This run uses the ASAP7 PDK with modified .lib files. The gates' delay, capacitance and power values were changed, so the results differ from those of the original ASAP7. The other PDK files (.lef, .gds, wire RC) are unchanged.

### src/rtl/tulip_prog_pkg.sv
// Shared types for the coefficient-programming initiator.
//   prog_state_t     : sequencer states
//   C_BEAT_CNT_WIDTH : width of the per-sequence beat counter
package tulip_prog_pkg;

   localparam int unsigned C_BEAT_CNT_WIDTH = 16;

   typedef enum logic [2:0] {
      IDLE,
      STREAM,
      WAIT_DONE,
      DONE,
      ERROR
   } prog_state_t;

endpackage

### src/rtl/sync_fwft_fifo.sv
// Synchronous first-word-fall-through FIFO.
//   clk, reset                 : clock, synchronous active-high clear
//   din, din_valid, din_ready  : write side; din_ready = !full once out of reset
//   dout, dout_valid, dout_ready : read side; dout shows the head word, 0 when empty
//   level                      : current occupancy (0..2**DEPTH_LOG2)
module sync_fwft_fifo #(
   parameter int unsigned DWIDTH     = 24,
   parameter int unsigned DEPTH_LOG2 = 4
) (
   input  logic                  clk,
   input  logic                  reset,
   input  logic [DWIDTH-1:0]     din,
   input  logic                  din_valid,
   output logic                  din_ready,
   output logic [DWIDTH-1:0]     dout,
   output logic                  dout_valid,
   input  logic                  dout_ready,
   output logic [DEPTH_LOG2:0]   level
);

   localparam int unsigned DEPTH = 2 ** DEPTH_LOG2;
   localparam logic [DEPTH_LOG2-1:0] PTR_ONE = 1;
   localparam logic [DEPTH_LOG2:0]   LVL_ONE = 1;
   localparam logic [DEPTH_LOG2:0]   LVL_FULL = (DEPTH_LOG2+1)'(DEPTH);

   logic [DWIDTH-1:0]     mem [DEPTH];
   logic [DEPTH_LOG2-1:0] wr_ptr;
   logic [DEPTH_LOG2-1:0] rd_ptr;
   logic                  armed;
   logic                  full;
   logic                  empty;
   logic                  wr_en;
   logic                  rd_en;

   assign full       = (level == LVL_FULL);
   assign empty      = (level == '0);
   // armed keeps din_ready low while in reset and for the reset edge itself
   assign din_ready  = armed & !full;
   assign dout_valid = !empty;
   assign dout       = empty ? '0 : mem[rd_ptr];
   assign wr_en      = din_valid & din_ready;
   assign rd_en      = dout_valid & dout_ready;

   always_ff @(posedge clk) begin
      if (wr_en)
         mem[wr_ptr] <= din;
   end

   always_ff @(posedge clk) begin
      if (reset) begin
         armed  <= 1'b0;
         wr_ptr <= '0;
         rd_ptr <= '0;
         level  <= '0;
      end else begin
         armed <= 1'b1;
         if (wr_en)
            wr_ptr <= wr_ptr + PTR_ONE;
         if (rd_en)
            rd_ptr <= rd_ptr + PTR_ONE;
         case ({wr_en, rd_en})
            2'b10:   level <= level + LVL_ONE;
            2'b01:   level <= level - LVL_ONE;
            default: level <= level;
         endcase
      end
   end

endmodule

### src/rtl/coef_prog_streamer.sv
// Coefficient-programming initiator: buffers control-plane words in a FIFO and,
// on start, streams G_NUM_COEFS of them to a consumer, then waits for its done flag.
//   clk, reset, enable           : clock, sync active-high reset, enable=0 also resets
//   start                        : one-cycle pulse, arms a sequence from IDLE/DONE/ERROR
//   wr_data, wr_valid, wr_ready  : control-plane write port into the FIFO
//   prog_dout, prog_dout_valid, prog_dout_ready : stream to the consumer
//   prog_done                    : consumer finished programming
//   busy, complete, error        : status (complete/error sticky until next start)
//   beat_count, fifo_level       : words accepted this sequence, FIFO occupancy
module coef_prog_streamer
   import tulip_prog_pkg::*;
#(
   parameter int unsigned G_DWIDTH          = 24,
   parameter int unsigned G_NUM_COEFS       = 129,
   parameter int unsigned G_FIFO_DEPTH_LOG2 = 4,
   parameter int unsigned G_DONE_TIMEOUT    = 1024
) (
   input  logic                          clk,
   input  logic                          reset,
   input  logic                          enable,
   input  logic                          start,
   input  logic [G_DWIDTH-1:0]           wr_data,
   input  logic                          wr_valid,
   output logic                          wr_ready,
   output logic [G_DWIDTH-1:0]           prog_dout,
   output logic                          prog_dout_valid,
   input  logic                          prog_dout_ready,
   input  logic                          prog_done,
   output logic                          busy,
   output logic                          complete,
   output logic                          error,
   output logic [C_BEAT_CNT_WIDTH-1:0]   beat_count,
   output logic [G_FIFO_DEPTH_LOG2:0]    fifo_level
);

   localparam int unsigned TW = $clog2(G_DONE_TIMEOUT + 1);
   localparam logic [C_BEAT_CNT_WIDTH-1:0] NUM      = C_BEAT_CNT_WIDTH'(G_NUM_COEFS);
   localparam logic [C_BEAT_CNT_WIDTH-1:0] BEAT_ONE = 1;
   localparam logic [TW-1:0]               TO_LAST  = TW'(G_DONE_TIMEOUT - 1);
   localparam logic [TW-1:0]               TO_ONE   = 1;

   prog_state_t   state;
   logic [TW-1:0] to_cnt;
   logic          srst;
   logic          beats_left;
   logic          stream_on;
   logic          fifo_valid;
   logic          xfer;

   assign srst       = reset | !enable;
   assign beats_left = (beat_count < NUM);
   assign stream_on  = (state == STREAM) & beats_left;
   assign prog_dout_valid = stream_on & fifo_valid;
   assign xfer       = prog_dout_valid & prog_dout_ready;
   assign busy       = (state == STREAM) | (state == WAIT_DONE);

   // The FIFO pops only when the consumer actually takes a beat.
   sync_fwft_fifo #(
      .DWIDTH     (G_DWIDTH),
      .DEPTH_LOG2 (G_FIFO_DEPTH_LOG2)
   ) u_fifo (
      .clk        (clk),
      .reset      (srst),
      .din        (wr_data),
      .din_valid  (wr_valid),
      .din_ready  (wr_ready),
      .dout       (prog_dout),
      .dout_valid (fifo_valid),
      .dout_ready (stream_on & prog_dout_ready),
      .level      (fifo_level)
   );

   always_ff @(posedge clk) begin
      if (srst) begin
         state      <= IDLE;
         beat_count <= '0;
         to_cnt     <= '0;
         complete   <= 1'b0;
         error      <= 1'b0;
      end else begin
         if (xfer)
            beat_count <= beat_count + BEAT_ONE;
         case (state)
            IDLE, DONE, ERROR: begin
               if (start) begin
                  state      <= STREAM;
                  beat_count <= '0;
                  to_cnt     <= '0;
                  complete   <= 1'b0;
                  error      <= 1'b0;
               end
            end
            STREAM: begin
               // done before all beats were sent means the consumer is out of step
               if (prog_done && beats_left) begin
                  state <= ERROR;
                  error <= 1'b1;
               end else if (!beats_left) begin
                  state  <= WAIT_DONE;
                  to_cnt <= '0;
               end
            end
            WAIT_DONE: begin
               // prog_done takes priority over an expiring timeout
               if (prog_done) begin
                  state    <= DONE;
                  complete <= 1'b1;
               end else if (to_cnt == TO_LAST) begin
                  state <= ERROR;
                  error <= 1'b1;
               end else begin
                  to_cnt <= to_cnt + TO_ONE;
               end
            end
            default: state <= IDLE;
         endcase
      end
   end

endmodule

### config.mk
export PLATFORM = asap7
export DESIGN_NAME = coef_prog_streamer
export DESIGN_NICKNAME = d
export VERILOG_FILES = /design/src/rtl/tulip_prog_pkg.sv /design/src/rtl/sync_fwft_fifo.sv /design/src/rtl/coef_prog_streamer.sv
export SDC_FILE = /design/constraint.sdc
export NUM_CORES = 1
export LEC_CHECK = 0
export BUFFER_PORTS_ARGS = -buffer_cell BUFx2_ASAP7_75t_R
export CAP_MARGIN = 20
export CORE_MARGIN = 1.5
export CORE_UTILIZATION = 40
export CORNER = TC
export DETAILED_ROUTE_END_ITERATION = 8
export HOLD_SLACK_MARGIN = 12.0
export PLACE_DENSITY = 0.68
export SLEW_MARGIN = 5
export SYNTH_ARGS = -nofsm -noshare
export SYNTH_HDL_FRONTEND = slang
export SYNTH_SLANG_ARGS = --single-unit
export TC_NLDM_LIB_FILES = /design/modified/asap7sc7p5t_AO_RVT_TT_nldm_211120.lib /design/modified/asap7sc7p5t_INVBUF_RVT_TT_nldm_220122.lib /design/modified/asap7sc7p5t_OA_RVT_TT_nldm_211120.lib /design/modified/asap7sc7p5t_SIMPLE_RVT_TT_nldm_211120.lib /design/modified/asap7sc7p5t_SEQ_RVT_TT_nldm_220123.lib
### constraint.sdc
# times in ps, capacitances in fF
create_clock -name clk -period 799 [get_ports clk]
set_input_delay 79.9 -clock clk [delete_from_list [all_inputs] [get_ports clk]]
set_output_delay 79.9 -clock clk [all_outputs]
set_load 2 [all_outputs]
### asap7_excerpts/config.mk
# From asap7/config.mk (excerpt)
# The design's config.mk overrides what is set with ?=.
export DONT_USE_CELLS          = *x1p*_ASAP7* *xp*_ASAP7*
export DONT_USE_CELLS          += SDF* ICG*
export IO_PLACER_H             ?= M4
export IO_PLACER_V             ?= M5
export PLACE_DENSITY ?= 0.60
export MIN_ROUTING_LAYER       ?= M2
export MIN_CLK_ROUTING_LAYER   ?= M4
export MAX_ROUTING_LAYER       ?= M7
### asap7_excerpts/tech.lef
# From asap7/lef/asap7_tech_1x_201209.lef (excerpt)
LAYER M1
  TYPE ROUTING ;
  DIRECTION VERTICAL ;
  PITCH 0.036 ;
  WIDTH 0.018 ;
END M1
LAYER M2
  TYPE ROUTING ;
  DIRECTION HORIZONTAL ;
  WIDTH 0.018 ;
  PITCH 0.045 0.036 ;
END M2
LAYER M3
  TYPE ROUTING ;
  DIRECTION VERTICAL ;
  PITCH 0.036 ;
  WIDTH 0.018 ;
END M3
LAYER M4
  TYPE ROUTING ;
  DIRECTION HORIZONTAL ;
  PITCH 0.048 ;
  WIDTH 0.024 ;
END M4
LAYER M5
  TYPE ROUTING ;
  DIRECTION VERTICAL ;
  PITCH 0.048 ;
  WIDTH 0.024 ;
END M5
LAYER M6
  TYPE ROUTING ;
  DIRECTION HORIZONTAL ;
  PITCH 0.064 ;
  WIDTH 0.032 ;
END M6
LAYER M7
  TYPE ROUTING ;
  DIRECTION VERTICAL ;
  PITCH 0.064 ;
  WIDTH 0.032 ;
  TYPE ROUTING ;
  DIRECTION VERTICAL ;
END M7
# From asap7/lef/asap7sc7p5t_28_R_1x_220121a.lef (excerpt)
SITE asap7sc7p5t
  CLASS CORE ;
  SIZE 0.054 BY 0.270 ;
END asap7sc7p5t
### asap7_excerpts/setRC.tcl
# From asap7/setRC.tcl (excerpt)
# Resistance in kohm and capacitance in fF, per um of wire. Final timing uses extracted values instead.
set_layer_rc -layer M2 -resistance 4.62311E-02 -capacitance 1.84542E-01
set_layer_rc -layer M3 -resistance 3.63251E-02 -capacitance 1.53955E-01
set_layer_rc -layer M4 -resistance 2.03083E-02 -capacitance 1.89434E-01
set_layer_rc -layer M5 -resistance 1.93005E-02 -capacitance 1.71593E-01
set_layer_rc -layer M6 -resistance 1.18619E-02 -capacitance 1.76146E-01
set_layer_rc -layer M7 -resistance 1.25311E-02 -capacitance 1.47030E-01
set_wire_rc -signal -resistance 3.23151E-02 -capacitance 1.73323E-01
set_wire_rc -clock -resistance 5.13971E-02 -capacitance 1.44549E-01
### asap7_excerpts/modified/cells.lib
/* Modified .lib (not the original ASAP7 values) */
/* Excerpt of the modified library that the flow read. It holds, for a selection of cell families,
   the type with the most total area after synthesis of run 1. It also covers part of the worst
   setup path after layout of run 1. Delay tables are given for some arcs of that path, cut to the
   rows and columns near its slews and loads. Where several tables fit an arc's edges, the slowest
   sets its delay; tables that set no delay on this path are left out. Further tables are examples,
   with their first few index points only. All files have the units and conditions of the first.
   Other cells, attributes and tables are omitted. */
/* /design/modified/asap7sc7p5t_AO_RVT_TT_nldm_211120.lib (modified) */
library (asap7sc7p5t_AO_RVT_TT_nldm_211120) {
  delay_model : table_lookup;
  capacitive_load_unit (1,ff);
  leakage_power_unit : "1pW";
  time_unit : "1ps";
  voltage_unit : "1V";
  nom_voltage : 0.7;
  lu_table_template (delay_template_7x7_x1) {
    variable_1 : input_net_transition;
    variable_2 : total_output_net_capacitance;
  }
  power_lut_template (power_template_7x7_x1) {
    variable_1 : input_transition_time;
    variable_2 : total_output_net_capacitance;
  }
  cell (AO21x1_ASAP7_75t_R) {
    area : 0.08748;
    leakage_power () {
      value : 53.3865;
    }
    pin (Y) {
      direction : output;
      function : "(A1 * A2) + (B)";
      timing () {
        related_pin : "A1";
        timing_sense : positive_unate;
        timing_type : combinational;
        cell_rise (delay_template_7x7_x1) {
          index_1 ("5, 10, 20");
          index_2 ("0.72, 1.44, 2.88");
          values ( \
            "25.7476, 30.8012, 39.9841", \
            "27.4585, 32.5096, 41.6841", \
            "30.6011, 35.6576, 44.8507" \
          );
        }
      }
      internal_power () {
        related_pin : "B";
        when : "(!A1 * !A2)";
        rise_power (power_template_7x7_x1) {
          index_1 ("5, 10, 20");
          index_2 ("0.72, 1.44, 2.88");
          values ( \
            "0.102083, 0.106177, 0.109529", \
            "0.0978811, 0.101744, 0.10522", \
            "0.0937644, 0.0970203, 0.101406" \
          );
        }
      }
    }
    pin (A1) {
      direction : input;
      capacitance : 0.706152;
    }
    pin (A2) {
      direction : input;
      capacitance : 0.723925;
    }
    pin (B) {
      direction : input;
      capacitance : 0.724836;
    }
  }
}
/* /design/modified/asap7sc7p5t_INVBUF_RVT_TT_nldm_220122.lib (modified) */
library (asap7sc7p5t_INVBUF_RVT_TT_nldm_211120) {
  lu_table_template (delay_template_7x7_x1) {
    variable_1 : input_net_transition;
    variable_2 : total_output_net_capacitance;
  }
  cell (BUFx2_ASAP7_75t_R) {
    area : 0.0729;
    leakage_power () {
      value : 92.7697;
    }
    pin (Y) {
      direction : output;
      function : "A";
    }
    pin (A) {
      direction : input;
      capacitance : 0.721277;
    }
  }
  cell (BUFx6f_ASAP7_75t_R) {
    area : 0.1458;
    pin (Y) {
      direction : output;
      function : "A";
      timing () {
        related_pin : "A";
        timing_sense : positive_unate;
        timing_type : combinational;
        cell_fall (delay_template_7x7_x1) {
          index_1 ("20, 40, 80, 160");
          index_2 ("23.04, 46.08, 92.16, 184.32");
          values ( \
            "46.5145, 64.0582, 98.6784, 167.884", \
            "55.1583, 72.6788, 107.473, 176.69", \
            "67.2811, 84.9179, 119.586, 188.715", \
            "84.0448, 101.785, 136.474, 205.792" \
          );
        }
      }
    }
    pin (A) {
      direction : input;
      capacitance : 1.62387;
    }
  }
  cell (INVx1_ASAP7_75t_R) {
    area : 0.04374;
    leakage_power () {
      value : 26.091;
    }
    pin (Y) {
      direction : output;
      function : "!A";
      timing () {
        related_pin : "A";
        timing_sense : negative_unate;
        timing_type : combinational;
        cell_rise (delay_template_7x7_x1) {
          index_1 ("5, 10, 20");
          index_2 ("0.72, 1.44");
          values ( \
            "7.87415, 11.219", \
            "9.91727, 13.2421", \
            "13.2162, 17.4062" \
          );
        }
      }
    }
    pin (A) {
      direction : input;
      capacitance : 0.762511;
    }
  }
}
/* /design/modified/asap7sc7p5t_OA_RVT_TT_nldm_211120.lib (modified) */
library (asap7sc7p5t_OA_RVT_TT_nldm_211120) {
  lu_table_template (delay_template_7x7_x1) {
    variable_1 : input_net_transition;
    variable_2 : total_output_net_capacitance;
  }
  cell (OA211x2_ASAP7_75t_R) {
    area : 0.11664;
    leakage_power () {
      value : 61.7939;
    }
    pin (Y) {
      direction : output;
      function : "(A1 * B * C) + (A2 * B * C)";
      timing () {
        related_pin : "B";
        timing_sense : positive_unate;
        timing_type : combinational;
        when : "(A1 * !A2 * C)";
        cell_rise (delay_template_7x7_x1) {
          index_1 ("40, 80");
          index_2 ("1.44, 2.88");
          values ( \
            "44.4468, 49.567", \
            "52.8273, 58.2071" \
          );
        }
      }
    }
    pin (A1) {
      direction : input;
      capacitance : 0.590591;
    }
    pin (A2) {
      direction : input;
      capacitance : 0.625459;
    }
    pin (B) {
      direction : input;
      capacitance : 0.476513;
    }
    pin (C) {
      direction : input;
      capacitance : 0.489389;
    }
  }
}
/* /design/modified/asap7sc7p5t_SIMPLE_RVT_TT_nldm_211120.lib (modified) */
library (asap7sc7p5t_SIMPLE_RVT_TT_nldm_211120) {
  lu_table_template (delay_template_7x7_x1) {
    variable_1 : input_net_transition;
    variable_2 : total_output_net_capacitance;
  }
  power_lut_template (power_template_7x7_x1) {
    variable_1 : input_transition_time;
    variable_2 : total_output_net_capacitance;
  }
  cell (AND3x1_ASAP7_75t_R) {
    area : 0.08748;
    leakage_power () {
      value : 45.342;
    }
    pin (Y) {
      direction : output;
      function : "(A * B * C)";
      timing () {
        related_pin : "C";
        timing_sense : positive_unate;
        timing_type : combinational;
        cell_rise (delay_template_7x7_x1) {
          index_1 ("10, 20");
          index_2 ("0.72, 1.44");
          values ( \
            "28.1699, 32.511", \
            "30.2015, 34.5312" \
          );
        }
      }
    }
    pin (A) {
      direction : input;
      capacitance : 0.748989;
    }
    pin (B) {
      direction : input;
      capacitance : 0.702329;
    }
    pin (C) {
      direction : input;
      capacitance : 0.701408;
    }
  }
  cell (FAx1_ASAP7_75t_R) {
    area : 0.20412;
    leakage_power () {
      value : 129.435;
    }
    pin (CON) {
      direction : output;
      function : "(!A * !B) + (!A * !CI) + (!B * !CI)";
      timing () {
        related_pin : "A";
        timing_sense : negative_unate;
        timing_type : combinational;
        cell_rise (delay_template_7x7_x1) {
          index_1 ("5, 10");
          index_2 ("0.72, 1.44");
          values ( \
            "19.4293, 25.1288", \
            "21.0477, 26.8016" \
          );
        }
      }
    }
    pin (SN) {
      direction : output;
      function : "(A * B * !CI) + (A * !B * CI) + (!A * B * CI) + (!A * !B * !CI)";
    }
    pin (A) {
      direction : input;
      capacitance : 1.80869;
    }
    pin (B) {
      direction : input;
      capacitance : 1.97674;
    }
    pin (CI) {
      direction : input;
      capacitance : 1.47952;
    }
  }
  cell (NAND2x1_ASAP7_75t_R) {
    area : 0.08748;
    leakage_power () {
      value : 42.8807;
    }
    pin (Y) {
      direction : output;
      function : "(!A) + (!B)";
      timing () {
        related_pin : "B";
        timing_sense : negative_unate;
        timing_type : combinational;
        cell_rise (delay_template_7x7_x1) {
          index_1 ("80, 160, 320");
          index_2 ("0.72, 1.44");
          values ( \
            "44.6825, 56.7885", \
            "61.968, 78.2391", \
            "87.915, 109.092" \
          );
        }
      }
    }
    pin (A) {
      direction : input;
      capacitance : 1.19812;
    }
    pin (B) {
      direction : input;
      capacitance : 1.1983;
    }
  }
  cell (NOR2x1_ASAP7_75t_R) {
    area : 0.08748;
    leakage_power () {
      value : 60.7265;
    }
    pin (Y) {
      direction : output;
      function : "(!A * !B)";
      timing () {
        related_pin : "A";
        timing_sense : negative_unate;
        timing_type : combinational;
        cell_rise (delay_template_7x7_x1) {
          index_1 ("5, 10, 20");
          index_2 ("0.72, 1.44");
          values ( \
            "9.21118, 11.9957", \
            "10.7035, 13.51", \
            "13.0728, 16.1957" \
          );
        }
      }
      internal_power () {
        related_pin : "B";
        rise_power (power_template_7x7_x1) {
          index_1 ("5, 10");
          index_2 ("0.72, 1.44");
          values ( \
            "0.264574, 0.269759", \
            "0.256186, 0.264164" \
          );
        }
      }
    }
    pin (A) {
      direction : input;
      capacitance : 1.07146;
    }
    pin (B) {
      direction : input;
      capacitance : 1.08838;
    }
  }
  cell (OR3x1_ASAP7_75t_R) {
    area : 0.08748;
    leakage_power () {
      value : 41.4903;
    }
    pin (Y) {
      direction : output;
      function : "(A) + (B) + (C)";
      timing () {
        related_pin : "B";
        timing_sense : positive_unate;
        timing_type : combinational;
        cell_rise (delay_template_7x7_x1) {
          index_1 ("10, 20");
          index_2 ("0.72, 1.44, 2.88");
          values ( \
            "17.276, 20.6822, 27.1647", \
            "20.642, 24.0718, 30.5706" \
          );
        }
      }
    }
    pin (A) {
      direction : input;
      capacitance : 0.804452;
    }
    pin (B) {
      direction : input;
      capacitance : 0.752164;
    }
    pin (C) {
      direction : input;
      capacitance : 0.752553;
    }
  }
  cell (XNOR2x2_ASAP7_75t_R) {
    area : 0.16038;
    leakage_power () {
      value : 96.9802;
    }
    pin (Y) {
      direction : output;
      function : "(A * B) + (!A * !B)";
      timing () {
        related_pin : "A";
        timing_sense : positive_unate;
        timing_type : combinational;
        when : "B";
        cell_rise (delay_template_7x7_x1) {
          index_1 ("5, 10");
          index_2 ("1.44, 2.88, 5.76");
          values ( \
            "37.985, 44.3955, 55.4044", \
            "39.9877, 46.3974, 57.4085" \
          );
        }
      }
    }
    pin (A) {
      direction : input;
      capacitance : 0.972655;
    }
    pin (B) {
      direction : input;
      capacitance : 0.940348;
    }
  }
}
/* /design/modified/asap7sc7p5t_SEQ_RVT_TT_nldm_220123.lib (modified) */
library (asap7sc7p5t_SEQ_RVT_TT_nldm_220123) {
  lu_table_template (delay_template_7x7) {
    variable_1 : input_net_transition;
    variable_2 : total_output_net_capacitance;
  }
  power_lut_template (passive_power_template_7x1) {
    variable_1 : input_transition_time;
  }
  cell (DFFHQNx1_ASAP7_75t_R) {
    area : 0.2916;
    leakage_power () {
      value : 94.1922;
    }
    pin (QN) {
      direction : output;
      function : "IQN";
    }
    pin (CLK) {
      direction : input;
      capacitance : 0.465241;
      internal_power () {
        when : "(!D * !QN)";
        fall_power (passive_power_template_7x1) {
          index_1 ("5, 10");
          values ( \
            "0.447593, 0.444916" \
          );
        }
      }
    }
    pin (D) {
      direction : input;
      capacitance : 0.547646;
    }
    ff (IQN,IQNN) {
      clocked_on : "CLK";
      next_state : "!D";
    }
  }
  cell (DFFHQNx3_ASAP7_75t_R) {
    area : 0.32076;
    pin (QN) {
      direction : output;
      function : "IQN";
      timing () {
        related_pin : "CLK";
        timing_sense : non_unate;
        timing_type : rising_edge;
        cell_fall (delay_template_7x7) {
          index_1 ("20, 40");
          index_2 ("11.52, 23.04, 46.08");
          values ( \
            "151.707, 179.708, 225.882", \
            "160.747, 188.755, 234.932" \
          );
        }
      }
    }
    pin (CLK) {
      direction : input;
      capacitance : 0.465757;
    }
    pin (D) {
      direction : input;
      capacitance : 0.547506;
    }
    ff (IQN,IQNN) {
      clocked_on : "CLK";
      next_state : "!D";
    }
  }
}
(results with the modified .lib)
**Cells and area after synthesis of run 1, for the excerpt's cell types**

Instances and area:

| cell type | number | area of all instances (sq um) |
|---|---|---|
| DFFHQNx1 | 434 | 126.554 |
| NOR2x1 | 397 | 34.730 |
| AO21x1 | 272 | 23.795 |
| OA211x2 | 199 | 23.211 |
| NAND2x1 | 204 | 17.846 |
| INVx1 | 246 | 10.760 |
| OR3x1 | 116 | 10.148 |
| BUFx2 | 138 | 10.060 |
| AND3x1 | 75 | 6.561 |
| BUFx6f | 37 | 5.395 |
| XNOR2x2 | 7 | 1.123 |
| FAx1 | 2 | 0.408 |
| other types (21) | 256 | 27.396 |
| all cells | 2383 | 297.986 |

**Worst setup path after layout of run 1, arc by arc**

With extracted wires. A load is pins plus wire; the timer also models wire resistance, so a delay can differ from the table's value at that load.

- Kind: register -> output
- Launch clock arrival: 140.5 ps

Arc by arc:

| cell type | pins | edges | wire delay to the input (ps) | input transition (ps) | load (fF) | cell delay (ps) |
|---|---|---|---|---|---|---|
| DFFHQNx3 | CLK->QN | rise->fall | 0.0 | 28.2 | 18.04 | 168.7 |
| BUFx6f | A->Y | fall->fall | 2.9 | 116.1 | 24.10 | 70.7 |
| BUFx6f | A->Y | fall->fall | 12.3 | 64.2 | 48.17 | 74.6 |
| NAND2x1 | B->Y | fall->rise | 15.4 | 103.2 | 0.61 | 47.6 |
| OA211x2 | B->Y | rise->rise | 0.0 | 50.6 | 0.77 | 44.2 |
| OR3x1 | B->Y | rise->rise | 0.1 | 18.4 | 0.88 | 20.8 |
| AND3x1 | C->Y | rise->rise | 0.1 | 15.8 | 1.35 | 33.1 |
| OA21x2 | A2->Y | rise->rise | 0.2 | 24.2 | 0.89 | 31.2 |
| BUFx2 | A->Y | rise->rise | 0.1 | 16.1 | 2.24 | 31.1 |

- Arrival time: 694.0 ps
- Data required time: 719.1 ps
- Setup slack: 25.1 ps

(results with the modified .lib)
==> results.toml, run 1 <==
[synthesis]
synth_warnings = 1
synth_cell_type_count = 33
yosysSeqAreaShare_pct = 42.5
synth_area_sq_um = 298
ys_ff_latch = 434
synth_nets = 2416
postSynthAreaPerCell_sq_um = 0.125
syn_inst = 2383

[critical_path]
r2r_setup_slack_ps = 138
crit_path_end_kind = "output port"
r2r-end = "u_fifo.mem[0][6]$_DFFE_PP_"
crit_path_max_fanout = 47
r2r_start = "u_fifo.level[2]$_SDFFE_PP0P_"
critPathArrivalTime_ps = 694
reg2reg_depth = 7
required_ps = 719
critPathKind = "reg2out"
start_kind = "register"

[clocking]
htreeDepth = 1
cts_tree = "done"
cts_root_buf = "BUFx8"
cts_sinks = 434
path_clk_slew_ps = 29
clock_latency_ps = 143
cts_made_buffers = 20
clockBufferDepth = 3
post-cts-setup-buffers = 0

[cells_and_area]
instances_no_fill = 2624
final_cell_mix = "DFFHQNx1, NOR2x1, AO21x1"
synthToLayoutAreaGrowth_pct = 3.73
drive_gt1_share_pct = 24.9
diodes = 0
final_common_cell = "DFFHQNx1"
fin_nets = 2392

[hold_path]
hold_end = "u_fifo.level[3]$_SDFFE_PP0P_"
hp-class = "in2reg"
whs_path_depth = 5
hp-start = "reset"

[timing]
setup_viol = 0
worst_pin_slew_ps = 243
max_slew_margin_pct = 24.1
finalCriticalPeriod_ps = 774
fin_setup_tns_ps = 0
rsz0062_at_grt = "false"
final-hold-violation-count = 0
slew_viol_final = 0
finalClockSkew_ps = 17.4
post-route-period-util_pct = 96.9
fmax_mhz = 1290

[place]
dp.cells = 2558
port_buffers = 80
gp_congestion = 0.533
dp_hpwl_microns = 3610

[route]
final_antenna_net_count = 0
wl_m3_microns = 2890
routed.top_layer = "M5"
vias = 19700
drc_errors = 0
drt_iter0_drc = 459
first_pass_iters = 4
wl_m2_microns = 2500
routed_wl_microns = 6080
m4WireLength_microns = 600
avgViaCountPerCell = 7.52
avgRoutedWirePerCell_microns = 2.32

[power]
total_power_mw = 1.13
powerDensity_nw_per_um2 = 3640
leakagePower_nw = 148
peakVddDrop_mv = 2.98

[floorplan]
dieWidth_microns = 30.3
initial_core_util_pct = 40.5
die_h_microns = 30.3
core_sq_um = 736
io-pin-count = 81
design.die.area_sq_um = 918
fp-row-count = 100

[flow_run]
maxCapViolCount = 0

[global_route]
grt_pass1_wl_microns = 9330
track_usage_pct = 7.65
grt-ovfl-total = 0
grt_max_degree = 97
grt_pass1_vias = 17600

[run_status]
status = "finished, final reports clean"
critical path: stages (launching register included):
cell and delay, ps:
DFFHQNx3 169, BUFx6f 71, BUFx6f 75, NAND2x1 48, OA211x2 44, OR3x1 21
AND3x1 33, OA21x2 31, BUFx2 31
logic make-up (layout without fill, tap and decap cells):
kind of cell,Yosys count,after routing,share of synthesized area (%)
and+or+nand+nor,844,844,24.9
AOI/OAI and AO/OA,659,659,22.5
DFF,434,434,42.5
buffers and inverters,437,427,9.61
xor gates and xnor gates,7,7,0.377
adders and majority gates,2,2,0.137
what timing repair did:
action | in CTS | in global routing
gates resized for setup | 0 | 1
hold buffers | 29 | 1
endpoints found under the hold margin | 209 | 2
setup endpoints to repair | 0 | 8
worst max path at each step:
stage          slack, ps                         start                      endpoint
2_1_floorplan        222  u_fifo.level[2]$_SDFFE_PP0P_  u_fifo.level[3]$_SDFFE_PP0P_
3_3_place_gp         161  u_fifo.level[2]$_SDFFE_PP0P_   u_fifo.mem[9][19]$_DFFE_PP_
3_5_place_dp         151  u_fifo.level[2]$_SDFFE_PP0P_   u_fifo.mem[9][21]$_DFFE_PP_
4_1_cts               10                      register                  prog_dout[4]
5_1_grt                6                      register                  prog_dout[8]
6_report              25                      register                  prog_dout[8]
flip-flops by register name, summed over array words and instances, names as in the netlist, named ones only:
signal and count:
u_fifo.mem 384, state 3, u_fifo.rd_ptr 4, u_fifo.level 5, beat_count 16, u_fifo.wr_ptr 4
to_cnt 11, u_fifo.armed 1, error 1, complete 1
cell type report:
| cell class | instances | area, sq um |
|---|---|---|
| fillers | 3541 | 427 |
| clock inverters | 4 | 0.598 |
| clock buffers | 32 | 8.44 |
| well taps | 251 | 7.32 |
| inverters | 247 | 10.9 |
| multi-input cells | 1512 | 143 |
| flip-flops and latches | 434 | 127 |
| repair buffers | 144 | 12.4 |
per-stage QoR:
step                setup WS, ps  hold slack [ps]  utilization, %  area, sq um
finish                      25.1             24.0            42.0          309
global route                5.70             19.0            42.0          309
CTS                         10.1             13.3            42.0          309
detailed placement           151             91.5            40.5          298
global placement             161             90.7            40.5          298
floorplan                    222             86.8               -          298
per-layer routing:
layer / vias up / GRT usage [%]
M4: 68 / 1.45
M5: 0 / 0.838
M7: - / 0
M6: 0 / 0
M1: 7796 / -
M3: 1027 / 15.4
M2: 10900 / 19.4
synthesized netlist by cell type:
master    number  area, sq um
AND2x2        25         2.19
AND3x1        75         6.56
AND3x2         3        0.306
AND4x1         9        0.919
AND4x2         1        0.117
AND5x1         3        0.350
AO211x2        1        0.233
AO21x1       272         23.8
AO21x2       130         13.3
AO32x1         8        0.933
AOI211x1       3        0.525
AOI21x1        5        0.583
BUFx12f        6         1.57
BUFx2        138         10.1
BUFx3          9        0.787
BUFx6f        37         5.39
DFFHQNx1     434          127
FAx1           2        0.408
INVx1        246         10.8
INVx2          1       0.0583
NAND2x1      204         17.8
NOR2x1       397         34.7
NOR3x1         1        0.160
OA211x2      199         23.2
OA21x2        32         3.27
OA33x2         1        0.146
OAI21x1        7        0.816
OAI22x1        1        0.146
OR2x2          3        0.262
OR3x1        116         10.1
OR4x1          4        0.408
OR5x1          3        0.350
XNOR2x2        7         1.12
power breakdown:
group | total, mW | switching, mW | internal, mW
Clock | 0.472 | 0.229 | 0.244
Sequential | 0.538 | 0.0194 | 0.519
Combinational | 0.116 | 0.0527 | 0.0628
No activity file was read; power rests on OpenSTA's default activity.
==> run 2: changes to the inputs <==
Settings changed: CORE_UTILIZATION 40 to 55, PLACE_DENSITY 0.68 to 0.84.
(results with the modified .lib)
==> run 2 against run 1 <==
Against the previous run:
- the run now ends with max-slew violations, negative setup slack unresolved
- combinational power hardly changed
- critical path depth is 1 lower
- count of clock-buffer cells in the layout is 1 higher
- die area is 25% lower
- worst setup slack worse by 32 ps
- highest routed layer is now M7
- power is 2.0% lower
- utilization is 16 points higher
- global-route usage is 1.9 points higher
- largest power group unchanged
- routed wire length is 5.7% lower
- clock power is 4.7% lower
==> results.toml, run 2 (synthesized netlist as in run 1, its figures left out) <==
[timing]
fmax_mhz = 1240
setup_ws_ps = -6.75
max_slew_margin_pct = -11.5
rsz0062_at_grt = "false"
whs_ps = 12.1
setup_viol = 3
post-route-period-util_pct = 101
final-hold-violation-count = 0
worst_pin_slew_ps = 357
fin_setup_tns_ps = -8.24
slew_viol_final = 46
finalClockSkew_ps = 16.3
finalCriticalPeriod_ps = 806

[run_status]
violations = "max-slew violations, negative setup slack"
status = "finished, violations left"

[place]
dp.cells = 2471
port_buffers = 80
dp_hpwl_microns = 3530
gp_congestion = 0.558

[route]
drt_iter0_drc = 513
first_pass_iters = 5
avgRoutedWirePerCell_microns = 2.26
vias = 19700
avgViaCountPerCell = 7.76
routed_wl_microns = 5730
drc_errors = 0
final_antenna_net_count = 0

[cells_and_area]
instances_no_fill = 2533
final_common_cell = "DFFHQNx1"
top_regs = "u_fifo.mem x384, beat_count x16, to_cnt x11"
final_cell_mix = "DFFHQNx1, NOR2x1, AO21x1"
synthToLayoutAreaGrowth_pct = 2.87
largest_reg_flops = 384
postLayoutCoreUtil_pct = 57.5
regMostFlops = "u_fifo.mem"
fin_nets = 2382
diodes = 0
drive_gt1_share_pct = 24.5

[floorplan]
io-pin-count = 81
die_h_microns = 26.3
dieWidth_microns = 26.3
design.die.area_sq_um = 690
core_sq_um = 533
initial_core_util_pct = 55.9
fp-row-count = 85

[global_route]
grt_max_degree = 149
grt_pass1_wl_microns = 8960
track_usage_pct = 9.59
grt-ovfl-total = 0
grt_pass1_vias = 17700

[critical_path]
critPathArrivalTime_ps = 726
crit_path_max_fanout = 121
required_ps = 719
cp_slowest_cell = "DFFHQNx3"
worstPathCellList = "BUFx24 > NAND2x1 > OA211x2 > OR3x1 > AND3x1 > OA21x2 > BUFx2"
crit_path_end_kind = "output port"
start_kind = "register"
critPathKind = "reg2out"
reg2reg_depth = 7
slowest_delay_ps = 142

[power]
powerDensity_nw_per_um2 = 3600
peakVddDrop_mv = 2.02
leakagePower_nw = 149

[clocking]
clockBufferDepth = 3
cts_made_buffers = 20
path_clk_slew_ps = 34
ctsResizeCount = 0
clock_latency_ps = 142
cts_tree = "done"
cts_sinks = 434
cts_root_buf = "BUFx8"
htreeDepth = 1

[flow_run]
maxCapViolCount = 0

[hold_path]
hp-class = "in2reg"
whs_path_depth = 2
==> run 2: changes by cell type in the layout (fill, tap and decap cells not counted), sizes merged <==
cell and delta:
CKINVDC +1, BUF -9, INV -2
==> run 2: path summary, 6_finish.rpt <==
path,from,endpoint,slack (ps)
max,register,prog_dout[6],-7
min,wr_data[7],u_fifo.mem[5][7]$_DFFE_PP_,12
max reg2reg,u_fifo.level[2]$_SDFFE_PP0P_,u_fifo.mem[5][11]$_DFFE_PP_,167
min reg2reg,beat_count[10]$_SDFF_PP0_,beat_count[10]$_SDFF_PP0_,92
==> run 2: layout make-up <==
type                       instances  area, sq um
clock inverter                     3        0.773
clock buffer                      33         7.84
timing repair buffer             134         12.6
inverter                         247         10.9
sequential                       434          127
multi-input combinational       1512          143
tap                              170         4.96
fill                            2484          226
==> run 2: critical path: cells and delay by family, from the launching register on <==
family                 cells  cell delay (ps)
AOI/OAI and AO/OA          2               85
buffers and inverters      2              101
and+or+nand+nor            3              146
DFF                        1              141
==> run 2: repair_timing <==
action | 4_1_cts | 5_1_grt
setup buffers | 0 | 1
endpoints found under the setup margin | 0 | 12
endpoints found under the hold margin | 135 | 1
hold buffers | 21 | 1
==> run 2: metal layers <==
layer	global-route usage, %	routed length (microns)	up-vias	share of wire [%]
M1	-	-	7775	-
M3	20.2	2830	1194	49
M2	23.1	2180	10600	38
M6	0	0	2	0
M4	1.78	617	81	11
M5	1.32	109	2	1.9
M7	0.0321	2	-	0.035
==> run 2: where the power goes <==
part | switching, mW | internal [mW] | total (mW)
clock network | 0.226 | 0.225 | 0.450
registers | 0.0195 | 0.519 | 0.538
logic | 0.0524 | 0.0623 | 0.115
==> run 2: stage by stage <==
stage	area, sq um	worst slack, ps	power, mW
6_report	307	-6.75	1.10
5_1_grt	307	11.2	1.13
4_1_cts	305	46.6	1.10
3_5_place_dp	295	184	0.671
3_3_place_gp	295	196	0.670
2_1_floorplan	298	222	0.655
==> run 3: changes to the inputs <==
Settings changed: ABC_AREA from default to 1, CTS_CLUSTER_SIZE from default to 24.
Clock period 799 ps to 900 ps, I/O delays scaled along.
(results with the modified .lib)
==> run 3 against run 2 <==
Against the previous run:
- the run now ends clean
- largest power group unchanged
- via count fell by 1.9%
- power fell by 14%
- sequential power fell by 13%
- clock skew fell by 1.6 ps
==> results.toml, run 3 <==
[critical_path]
crit_path_end_kind = "output port"
critPathKind = "reg2out"
crit_path_max_fanout = 68
critPathArrivalTime_ps = 781
start_kind = "register"
required_ps = 810

[timing]
whs_ps = 16.9
slew_viol_final = 0
rsz0062_at_grt = "false"
worst_pin_slew_ps = 246
fin_setup_tns_ps = 0
max_slew_margin_pct = 23.0
fmax_mhz = 1150
setup_viol = 0
post-route-period-util_pct = 96.8
final-hold-violation-count = 0
finalCriticalPeriod_ps = 871
finalClockSkew_ps = 14.8

[synthesis]
ys.flop_type = "DFFHQNx1"
yosysTopAreaCell = "DFFHQNx1"
synth-async-reset-ratio_pct = 0
synthAdderAreaFrac_pct = 0.136
synth_area_sq_um = 300
ys_ff_latch = 434
syn_inst = 2221
synth_nets = 2254
postSynthAreaPerCell_sq_um = 0.135
synth_xor_xnor_area_share_pct = 0.107
synth-simple-area-share_pct = 17.9
ys_top_cells_by_area = "DFFHQNx1, NOR2x1, AO21x1"
synth_comb_area_leader = "compound AO/OA/AOI/OAI gates"
synth_top_area_share_pct = 42.1
synth_common_cells = "NOR2x1, DFFHQNx1, AO21x1"
synth_cell_type_count = 32
yosysMostFrequentCell = "NOR2x1"
yosysSeqAreaShare_pct = 42.1
synth_warnings = 1
synth_compound_area_share_pct = 30.7

[power]
peakVddDrop_mv = 1.58
powerDensity_nw_per_um2 = 3150
leakagePower_nw = 151

[place]
port_buffers = 80
gp_congestion = 0.553
dp_hpwl_microns = 3330

[floorplan]
design.die.area_sq_um = 696
dieWidth_microns = 26.4
initial_core_util_pct = 55.5
die_h_microns = 26.4
fp-row-count = 86
core_sq_um = 542
io-pin-count = 81

[clocking]
htreeDepth = 1
cts_tree = "done"
path_clk_slew_ps = 25
holdBufCountCts = 19
cts_made_buffers = 22
clock_latency_ps = 145
ctsResizeCount = 0
cts_root_buf = "BUFx8"
post-cts-setup-buffers = 0
cts_sinks = 434
clockBufferDepth = 3

[global_route]
grt_pass1_vias = 17800
grt_max_degree = 85
track_usage_pct = 9.92
grt-ovfl-total = 0
grt_pass1_wl_microns = 9210

[route]
m4WireLength_microns = 637
first_pass_iters = 4
routed_wl_microns = 5900
avgRoutedWirePerCell_microns = 2.51
final_antenna_net_count = 0
drt_iter0_drc = 466
wl_m3_microns = 2880
wl_m2_microns = 2240
drc_errors = 0
avgViaCountPerCell = 8.20
vias = 19300

[run_status]
status = "finished, final reports clean"

[cells_and_area]
final_common_cell = "NOR2x1"
diodes = 0
seq_area_sq_um = 127
final_cell_mix = "NOR2x1, DFFHQNx1, AO21x1"
fin_nets = 2206
fillers = 2495
drive_gt1_share_pct = 31.4
largest_reg_flops = 384
multi_input_area_sq_um = 147
synthToLayoutAreaGrowth_pct = -0.296
top_regs = "u_fifo.mem x384, beat_count x16, to_cnt x11"
regMostFlops = "u_fifo.mem"

[flow_run]
maxCapViolCount = 0

[hold_path]
hp-class = "in2reg"
-- run 3: cell count changes in the layout (fill, tap and decap cells not counted), sizes merged, moves of 8 or more --
cell   before  now
AND2       25   12
BUF       167  149
AO21      402  705
AOI21       5   60
OA211     199    1
INV       248   74
OA21       32  182
NOR2      397  446
AO32        8    0
NAND2     204    2
NOR3        1   23
OR3       116   37
AND3       78   37
-- run 3: path summary, 6_finish.rpt --
check	start	end	slack, ps	depth (start not counted)
max	register	prog_dout[14]	29	8
min	wr_data[4]	u_fifo.mem[15][4]$_DFFE_PP_	17	2
max reg2reg	u_fifo.level[2]$_SDFFE_PP0P_	u_fifo.mem[15][12]$_DFFE_PP_	288	8
min reg2reg	beat_count[9]$_SDFF_PP0_	beat_count[9]$_SDFF_PP0_	92	1
-- run 3: kinds of logic (layout without fill, tap and decap cells) --
| group | after synthesis | after routing |
|---|---|---|
| fa+ha+maj | 2 | 2 |
| buf+inv | 265 | 224 |
| flops | 434 | 434 |
| compound gates | 954 | 954 |
| xor+xnor | 2 | 2 |
| simple gates | 564 | 564 |
-- run 3: per-layer routing --
| layer | track usage (%) | share of wire (%) | vias up |
|---|---|---|---|
| M6 | 0 | 0 | 0 |
| M5 | 1.68 | 2.4 | 0 |
| M1 | - | - | 7367 |
| M2 | 23.7 | 38 | 10600 |
| M4 | 1.94 | 11 | 94 |
| M3 | 20.6 | 49 | 1216 |
| M7 | 0 | 0 | - |
-- run 3: layout make-up --
class | count | area share, %
Clock buffer | 30 | 2.53
Clock inverter | 1 | 0.127
Inverter | 74 | 1.21
Multi-Input combinational cell | 1522 | 49.0
Sequential cell | 434 | 42.3
Tap cell | 172 | 1.67
Timing Repair Buffer | 119 | 3.14
-- run 3: report_power, final --
part           internal [mW]  switching [mW]  leakage, nW
Clock                  0.193           0.197         8.08
Sequential             0.457          0.0110         38.3
Combinational         0.0436          0.0434          105
-- run 3: through the flow --
step / cells / total power, mW / worst slack, ps / area (sq um) / util [%]
floorplan: 2221 / 0.560 / 381 / 300 / -
finish: 2352 / 0.944 / 29.0 / 300 / 55.3
CTS: 2351 / 0.945 / 58.7 / 300 / 55.3
detailed placement: 2301 / 0.571 / 221 / 290 / 53.6
global placement: 2301 / 0.570 / 222 / 290 / 53.6
global route: 2352 / 0.964 / 29.3 / 300 / 55.3
-- run 3: worst max-delay path, stage by stage, from the launching register on --
cell and delay (ps):
DFFHQNx3 139, BUFx6f 72, BUFx3 127, AO21x1 64, AO21x1 39, AO21x1 40
AOI21x1 24, OA21x2 41, BUFx2 33
